## config.mk

```make
export PLATFORM = ihp-sg13g2
export DESIGN_NAME = datapath_mc
export DESIGN_NICKNAME = d
export VERILOG_FILES = /design/src/rtl/datapath_mc.sv
export SDC_FILE = /design/constraint.sdc
export NUM_CORES = 1
export LEC_CHECK = 0
export BUFFER_PORTS_ARGS = -buffer_cell sg13g2_buf_2
export CAP_MARGIN = 20
export CORE_MARGIN = 20
export CORE_UTILIZATION = 60
export CTS_BUF_LIST = sg13g2_buf_2 sg13g2_buf_4 sg13g2_buf_8
export DETAILED_ROUTE_END_ITERATION = 7
export GPL_ROUTABILITY_DRIVEN = 1
export PLACE_DENSITY_LB_ADDON = 0.08
export SKIP_CTS_REPAIR_TIMING = 1
export SLEW_MARGIN = 15
export SYNTH_ARGS = -nofsm -noshare
export SYNTH_HDL_FRONTEND = slang
export SYNTH_SLANG_ARGS = --single-unit
```

## constraint.sdc

```tcl
create_clock -name clk -period 5.5 [get_ports clk]
set_input_delay 1.1 -clock clk [delete_from_list [all_inputs] [get_ports clk]]
set_output_delay 1.1 -clock clk [all_outputs]
set_load 0.02 [all_outputs]
```

## src/rtl/datapath_mc.sv

```systemverilog
// Purpose : parametrised microcoded datapath with RF, flagged ALU, shift-add multiplier and in/out handshakes.
// Latency : RF/R_in/z_out/flags update one edge after the micro-op; multiply writes RF WIDTH cycles after start.
// Backpres: stall (combinational) asks the sequencer to hold the micro-op; busy marks an active multiply.
//
// Ports:
//   clk, rst              clock and synchronous active-high reset
//   fld_A, fld_B, fld_C   RF read addresses (operands A/B) and write address
//   ldRF, selR_in         RF write enable; write source (1 = R_in, 0 = ALU result)
//   ldR_in, x_in, x_valid load input register from x_in when x_valid is high
//   ldR_out, z_out,       load output register with ALU result; z_valid marks unconsumed
//   z_valid, z_ack        data, z_ack consumes it
//   alu_op                ALU opcode
//   mul_start             start A*B, low half of the product lands in RF[fld_C]
//   cy, neg, zero, ovf    registered status flags
//   stall, busy           hold request and multiplier-active indication
//
// Optional feature macro: ZERO_REG_EN -- when defined, RF[0] reads as zero and
// every write addressed to it (ALU or multiplier) is dropped.
module datapath_mc #(
  parameter int WIDTH = 8,
  parameter int NREGS = 8,
  localparam int AW = $clog2(NREGS)
) (
  input  logic             clk,
  input  logic             rst,
  input  logic [AW-1:0]    fld_A,
  input  logic [AW-1:0]    fld_B,
  input  logic [AW-1:0]    fld_C,
  input  logic             ldRF,
  input  logic             selR_in,
  input  logic             ldR_in,
  input  logic             ldR_out,
  input  logic [2:0]       alu_op,
  input  logic             mul_start,
  input  logic [WIDTH-1:0] x_in,
  input  logic             x_valid,
  output logic [WIDTH-1:0] z_out,
  output logic             z_valid,
  input  logic             z_ack,
  output logic             cy,
  output logic             neg,
  output logic             zero,
  output logic             ovf,
  output logic             stall,
  output logic             busy
);

  localparam int CW = $clog2(WIDTH);
  localparam logic [CW-1:0] LAST_STEP = CW'(WIDTH - 1);
  // Largest positive signed value, 0111..1: INC overflows exactly here.
  localparam logic [WIDTH-1:0] SMAX = {1'b0, {(WIDTH-1){1'b1}}};

  typedef enum logic [2:0] {
    OP_ADD = 3'b000,
    OP_SUB = 3'b001,
    OP_XOR = 3'b010,
    OP_INC = 3'b011,
    OP_AND = 3'b100,
    OP_OR  = 3'b101,
    OP_SHL = 3'b110,
    OP_SHR = 3'b111
  } alu_op_e;

  // Architectural state
  logic [WIDTH-1:0]   rf_q [NREGS];
  logic [WIDTH-1:0]   rf_d [NREGS];
  logic [WIDTH-1:0]   r_in_q, r_in_d;
  logic [WIDTH-1:0]   z_out_q, z_out_d;
  logic               z_valid_q, z_valid_d;
  logic               cy_q, cy_d;
  logic               neg_q, neg_d;
  logic               zero_q, zero_d;
  logic               ovf_q, ovf_d;

  // Multiplier state
  logic               busy_q, busy_d;
  logic [CW-1:0]      cnt_q, cnt_d;
  logic [AW-1:0]      dest_q, dest_d;
  logic [2*WIDTH-1:0] mcand_q, mcand_d;
  logic [WIDTH-1:0]   mplier_q, mplier_d;
  logic [2*WIDTH-1:0] acc_q, acc_d;

  // Combinational intermediates
  logic [WIDTH-1:0]   opa, opb;
  logic [WIDTH-1:0]   alu_res;
  logic               alu_c, alu_v;
  logic [WIDTH:0]     sum_w;
  logic               in_stall, out_stall, busy_stall;
  logic               flag_upd;
  logic               alu_wr_ok, mul_wr_ok;
  logic [WIDTH-1:0]   wr_data;
  logic [2*WIDTH-1:0] mul_add, mul_acc_nxt;
  logic [WIDTH-1:0]   mul_lo;
  logic               mul_last;

  // ---------------------------------------------------------------------------
  // Register file read ports (combinational; a same-cycle write is not visible)
  // ---------------------------------------------------------------------------
  always_comb begin
    opa = rf_q[fld_A];
    opb = rf_q[fld_B];
`ifdef ZERO_REG_EN
    if (fld_A == '0) opa = '0;
    if (fld_B == '0) opb = '0;
`endif
  end

`ifdef ZERO_REG_EN
  assign alu_wr_ok = (fld_C != '0);
  assign mul_wr_ok = (dest_q != '0);
`else
  assign alu_wr_ok = 1'b1;
  assign mul_wr_ok = 1'b1;
`endif

  // ---------------------------------------------------------------------------
  // ALU
  // ---------------------------------------------------------------------------
  always_comb begin
    alu_res = '0;
    alu_c   = 1'b0;
    alu_v   = 1'b0;
    sum_w   = '0;
    case (alu_op_e'(alu_op))
      OP_ADD: begin
        sum_w   = {1'b0, opa} + {1'b0, opb};
        alu_res = sum_w[WIDTH-1:0];
        alu_c   = sum_w[WIDTH];
        alu_v   = (opa[WIDTH-1] == opb[WIDTH-1]) && (alu_res[WIDTH-1] != opa[WIDTH-1]);
      end
      OP_SUB: begin
        // Bit WIDTH of the extended difference is the borrow (A < B unsigned).
        sum_w   = {1'b0, opa} - {1'b0, opb};
        alu_res = sum_w[WIDTH-1:0];
        alu_c   = sum_w[WIDTH];
        alu_v   = (opa[WIDTH-1] != opb[WIDTH-1]) && (alu_res[WIDTH-1] != opa[WIDTH-1]);
      end
      OP_XOR: alu_res = opa ^ opb;
      OP_INC: begin
        sum_w   = {1'b0, opa} + (WIDTH+1)'(1);
        alu_res = sum_w[WIDTH-1:0];
        alu_c   = sum_w[WIDTH];
        alu_v   = (opa == SMAX);
      end
      OP_AND: alu_res = opa & opb;
      OP_OR:  alu_res = opa | opb;
      OP_SHL: begin
        alu_res = {opa[WIDTH-2:0], 1'b0};
        alu_c   = opa[WIDTH-1];
      end
      OP_SHR: begin
        alu_res = {1'b0, opa[WIDTH-1:1]};
        alu_c   = opa[0];
      end
      default: ;
    endcase
  end

  // ---------------------------------------------------------------------------
  // Stall: any part of the micro-op that cannot finish holds the whole micro-op.
  // While the multiplier runs it owns the RF write port and the flags.
  // ---------------------------------------------------------------------------
  assign in_stall   = ldR_in && !x_valid;
  assign out_stall  = ldR_out && z_valid_q && !z_ack;
  assign busy_stall = busy_q && (ldRF || ldR_out);
  assign stall      = in_stall || out_stall || busy_stall;

  assign flag_upd = (ldRF && !selR_in) || ldR_out;
  assign wr_data  = selR_in ? r_in_q : alu_res;

  // ---------------------------------------------------------------------------
  // Multiplier datapath: multiplicand shifts left, multiplier shifts right, one
  // partial product per busy cycle. The last step's sum is written straight to
  // the RF so the write lands on the edge where busy drops.
  // ---------------------------------------------------------------------------
  assign mul_add     = mplier_q[0] ? mcand_q : '0;
  assign mul_acc_nxt = acc_q + mul_add;
  assign mul_lo      = mul_acc_nxt[WIDTH-1:0];
  assign mul_last    = busy_q && (cnt_q == LAST_STEP);

  // ---------------------------------------------------------------------------
  // Next-state logic
  // ---------------------------------------------------------------------------
  always_comb begin
    rf_d      = rf_q;
    r_in_d    = r_in_q;
    z_out_d   = z_out_q;
    z_valid_d = z_valid_q;
    cy_d      = cy_q;
    neg_d     = neg_q;
    zero_d    = zero_q;
    ovf_d     = ovf_q;
    busy_d    = busy_q;
    cnt_d     = cnt_q;
    dest_d    = dest_q;
    mcand_d   = mcand_q;
    mplier_d  = mplier_q;
    acc_d     = acc_q;

    if (!stall) begin
      if (ldRF && alu_wr_ok) rf_d[fld_C] = wr_data;
      if (ldR_in) r_in_d = x_in;

      if (ldR_out) begin
        z_out_d   = alu_res;
        z_valid_d = 1'b1;
      end else if (z_ack) begin
        z_valid_d = 1'b0;
      end

      if (flag_upd) begin
        cy_d   = alu_c;
        ovf_d  = alu_v;
        neg_d  = alu_res[WIDTH-1];
        zero_d = (alu_res == '0);
      end

      if (mul_start && !busy_q) begin
        busy_d   = 1'b1;
        cnt_d    = '0;
        dest_d   = fld_C;
        mcand_d  = {{WIDTH{1'b0}}, opa};
        mplier_d = opb;
        acc_d    = '0;
      end
    end

    // No ALU write or flag update can coincide with this: busy stalls them.
    if (busy_q) begin
      acc_d    = mul_acc_nxt;
      mcand_d  = {mcand_q[2*WIDTH-2:0], 1'b0};
      mplier_d = {1'b0, mplier_q[WIDTH-1:1]};
      cnt_d    = cnt_q + CW'(1);
      if (mul_last) begin
        if (mul_wr_ok) rf_d[dest_q] = mul_lo;
        cy_d   = |mul_acc_nxt[2*WIDTH-1:WIDTH];
        zero_d = (mul_lo == '0);
        neg_d  = mul_lo[WIDTH-1];
        ovf_d  = 1'b0;
        busy_d = 1'b0;
      end
    end
  end

  // ---------------------------------------------------------------------------
  // State registers
  // ---------------------------------------------------------------------------
  always_ff @(posedge clk) begin
    if (rst) begin
      for (int i = 0; i < NREGS; i++) rf_q[i] <= '0;
      r_in_q    <= '0;
      z_out_q   <= '0;
      z_valid_q <= 1'b0;
      cy_q      <= 1'b0;
      neg_q     <= 1'b0;
      zero_q    <= 1'b0;
      ovf_q     <= 1'b0;
      busy_q    <= 1'b0;
      cnt_q     <= '0;
      dest_q    <= '0;
      mcand_q   <= '0;
      mplier_q  <= '0;
      acc_q     <= '0;
    end else begin
      rf_q      <= rf_d;
      r_in_q    <= r_in_d;
      z_out_q   <= z_out_d;
      z_valid_q <= z_valid_d;
      cy_q      <= cy_d;
      neg_q     <= neg_d;
      zero_q    <= zero_d;
      ovf_q     <= ovf_d;
      busy_q    <= busy_d;
      cnt_q     <= cnt_d;
      dest_q    <= dest_d;
      mcand_q   <= mcand_d;
      mplier_q  <= mplier_d;
      acc_q     <= acc_d;
    end
  end

  assign z_out   = z_out_q;
  assign z_valid = z_valid_q;
  assign cy      = cy_q;
  assign neg     = neg_q;
  assign zero    = zero_q;
  assign ovf     = ovf_q;
  assign busy    = busy_q;

endmodule

```

==> metrics.log <==
INFO  metric run_status = complete, but fails checks
INFO  metric failed_checks = max-fanout violations
INFO  metric layout_cell_share_with_drive_strength_beyond_1 = 0.0814
INFO  metric floorplan.initialDensity = 0.622
INFO  metric die_area = ~47000 um2
INFO  metric worst_ir_drop_vdd = 0.00425 V
INFO  metric cts_buffer_depth = 3
INFO  metric critical_path_arrival = about 3.9 ns
INFO  metric crit_path_top_delay_cell = sg13g2_o21ai_1
INFO  metric dr_wl_metal4 = approximately 2300 um
INFO  metric grt.total_usage = 0.124
INFO  metric filler_cell_count = between 1500 and 2000
INFO  metric crit_path_max_fanout = 8
INFO  metric pwr-share-comb = 0.099
INFO  metric final_hold_viol_count = 0
INFO  metric post_drt_wl_per_cell = 29.5 um
INFO  metric regArea = ~6500 um2
INFO  metric antenna_cells_inserted = 0
INFO  metric post_synthesis_area_per_instance = ~15 um2
INFO  metric placementRows = 45
INFO  metric total_leakage_power = just under 700 nW
INFO  metric tritoncts = built
INFO  metric cts_made_buffers = between 40 and 50
INFO  metric critPathMaxStageDelay = ~0.53 ns
INFO  metric maxClockFrequency = 271 MHz
INFO  metric number_of_global_route_vias_before_repair = roughly 9700
INFO  metric critical_path.most_common_cell = sg13g2_buf_1
INFO  metric pins_over_their_fanout_limit = 1
INFO  metric layout.cells.most_common = sg13g2_nor2_1
INFO  metric pwr_density = around 130 nW/um2
INFO  metric cts.clk_slew.worst_paths = approximately 0.020 ns
INFO  metric num-nets-final = 1477
INFO  metric timing.final.crit_period = approximately 3.7 ns
INFO  metric critical-path-top-delay-family = simple AND/OR/NAND/NOR gates
INFO  metric clock-skew-final = ~0.0073 ns
INFO  metric hold_path_class = register to register
INFO  metric gp_routability_congestion = between 0.5 and 0.6
INFO  metric deepest_level_of_the_cts_h_tree = 5
INFO  metric util_after_layout = 0.675
INFO  metric cts.sink_count = between 100 and 150
INFO  metric clkPwrFrac = 0.377
INFO  metric post-route-period-util = 0.672
INFO  metric dpl_cell_area = approximately 19000 um2
INFO  metric cp.buffers_inverters = 3
INFO  metric maximum_number_of_pins_on_one_net_before_global_route_repair = 17
INFO  metric layout.cells.most_common_list = sg13g2_nor2_1, sg13g2_dfrbpq_1, sg13g2_tiehi
INFO  metric postRouteAntennaNets = 0
INFO  metric antenna_violations_before_repair = 0
INFO  metric die-width = around 220 um
INFO  metric drtIter0Drc = 588
INFO  metric detailed_place_hpwl = 32700 um
INFO  metric grt_pass1_wl = roughly 66000 um
INFO  metric die_height = between 200 and 250 um
INFO  metric synth-seq-area-share = 0.349
INFO  metric slew-limit-headroom = 0.742
INFO  metric grt_setup_unrepaired = false
INFO  metric overflow = 0
INFO  metric port-buffer-count = 43
INFO  metric synthesis.yosys.warnings = 1
INFO  metric drtPass1Iterations = 5
INFO  metric floorplan.core_area = ~30000 um2
INFO  metric timing.setup.tns = 0 ns
INFO  metric synth.ff_latch_count = approximately 130
INFO  metric critical_path.cell_chain = buf_2, buf_1, mux4_1, mux2_1, buf_1, nor2b_1, or2_1, nor2_1, a21oi_1, a22oi_1, nand4_1, o21ai_1, nand2b_1, a221oi_1
INFO  metric worst_pin_slew = roughly 0.65 ns
INFO  metric wl_metal3 = about 21000 um
INFO  metric detail_route.wirelength.metal2 = approximately 19000 um
INFO  metric critical_path_class = input pin to register
INFO  metric area_growth = 8.51%
INFO  metric multi_input_area = between 10000 and 15000 um2
INFO  metric worst-endpoint-required = roughly 5.7 ns
INFO  metric mappedNetlistArea = about 19000 um2
INFO  metric io_pins = 44
INFO  metric final-setup-viol-count = 0
INFO  metric final_design_area_no_fill = about 20000 um2
INFO  metric power_frac_seq = 0.524
INFO  metric total_switching_power = between 0.0005 and 0.0006 W
INFO  metric route.final.wire_length = 42700 um
INFO  metric critPathCaptureType = register
INFO  metric final_max_slew_viol_count = 0
INFO  metric maximum_capacitance_violations = 0
INFO  metric postSynthCellCount = between 1000 and 1500
INFO  metric netSwitchingFraction = 0.196
INFO  metric post_synth_cell_types = 42
INFO  metric clk_root_buffer_cell = sg13g2_buf_8
INFO  metric cellInternalPower = about 0.0021 W
INFO  metric clk_latency = ~0.30 ns
INFO  metric well_tap_count = 0
INFO  metric drt-vias-per-instance = around 6.7
INFO  metric post_route_drc_violation_count = 0
INFO  metric worstSetupStartpointType = input pin
INFO  metric detailroute.via_count = 9645
Yosys cell counts, drive strengths merged:
master,n,share of area
inv,29,0.0085
buf,135,0.095
nand3b,6,0.0041
nand4,13,0.0076
nand3,25,0.012
tiehi,1,0.00039
nor3,55,0.028
xor2,9,0.0070
nor2b,46,0.023
dfrbpq,132,0.35
a221oi,55,0.043
mux2,23,0.023
nor2,169,0.067
nor4,18,0.011
or3,5,0.0036
a22oi,44,0.026
nand2,91,0.036
xnor2,26,0.020
and3,8,0.0055
nand2b,24,0.012
a21oi,120,0.059
o21ai,109,0.053
or2,19,0.0094
and4,2,0.0016
and2,33,0.017
mux4,33,0.068
or4,2,0.0016
a21o,13,0.0089
worst min-delay path, delay by kind of cell (launching register included):
kind             cells  cell delay [ns]
flip-flops           1             0.17
AND/OR/NAND/NOR      1             0.03
AO/OA/AOI/OAI        1             0.05
power groups by stage:
stage / sequential, W / combinational [W] / clock [W]
finish: 0.00137 / 0.000258 / 0.000981
global placement: 0.00137 / 0.000248 / 0
floorplan: 0.00137 / 0.000203 / 0
CTS: 0.00137 / 0.000252 / 0.000980
detailed placement: 0.00138 / 0.000251 / 0
global route: 0.00137 / 0.000281 / 0.00103
flip-flops by register name (all words and copies together) (netlist names):
name and count:
z_valid 1, r_in_q 8, zero 1, neg 1, rf_q 64, acc_q 16
cy 1, mplier_q 8, busy 1, cnt_q 3, mcand_q 16, z_out 8
dest_q 3, ovf 1
layer usage:
layer / share of wire / track usage / vias to the layer above
Metal1: - / - / 4829
Metal5: 0.0049 / 0.00182 / -
Metal3: 0.49 / 0.218 / 343
Metal2: 0.45 / 0.274 / 4461
Metal4: 0.053 / 0.00613 / 12
path summary, 6_finish.rpt:
kind	startpoint	end	slack, ns	cells past startpoint
worst max-delay path	fld_A[0]	rf_q[43]	1.81	14
worst min-delay path	r_in_q[3]	r_in_q[3]	0.29	2
worst max register to register	rf_q[56]	rf_q[38]	2.93	11
worst min register to register	r_in_q[3]	r_in_q[3]	0.29	2
kinds of logic after synthesis:
| logic type | after synthesis | synth area share |
|---|---|---|
| and+or+nand+nor | 516 | 0.239 |
| AOI/OAI and AO/OA | 341 | 0.190 |
| buffers and inverters | 164 | 0.103 |
| DFF | 132 | 0.349 |
| muxes | 56 | 0.0907 |
| xor gates and xnor gates | 35 | 0.0274 |
| other | 1 | 0.000391 |
through the flow:
| step | power (W) | cells | worst slack, ns | hold slack [ns] |
|---|---|---|---|---|
| 2_1_floorplan | 0.00157 | 1376 | 2.64 | 0.275 |
| 3_3_place_gp | 0.00162 | 1397 | 1.63 | 0.286 |
| 5_1_grt | 0.00268 | 1450 | 1.58 | 0.311 |
| 4_1_cts | 0.00260 | 1450 | 1.88 | 0.297 |
| 3_5_place_dp | 0.00163 | 1397 | 1.58 | 0.290 |
| 6_report | 0.00260 | 1450 | 1.81 | 0.294 |
area by class of cell:
type | instances | area share
tie | 132 | 0.0476
inverter | 29 | 0.00784
sequential | 132 | 0.321
multi-input combinational | 948 | 0.505
clock inverter | 4 | 0.00108
timing repair buffer | 156 | 0.0601
clock buffer | 49 | 0.0574
(Power assumes the default switching activity.)
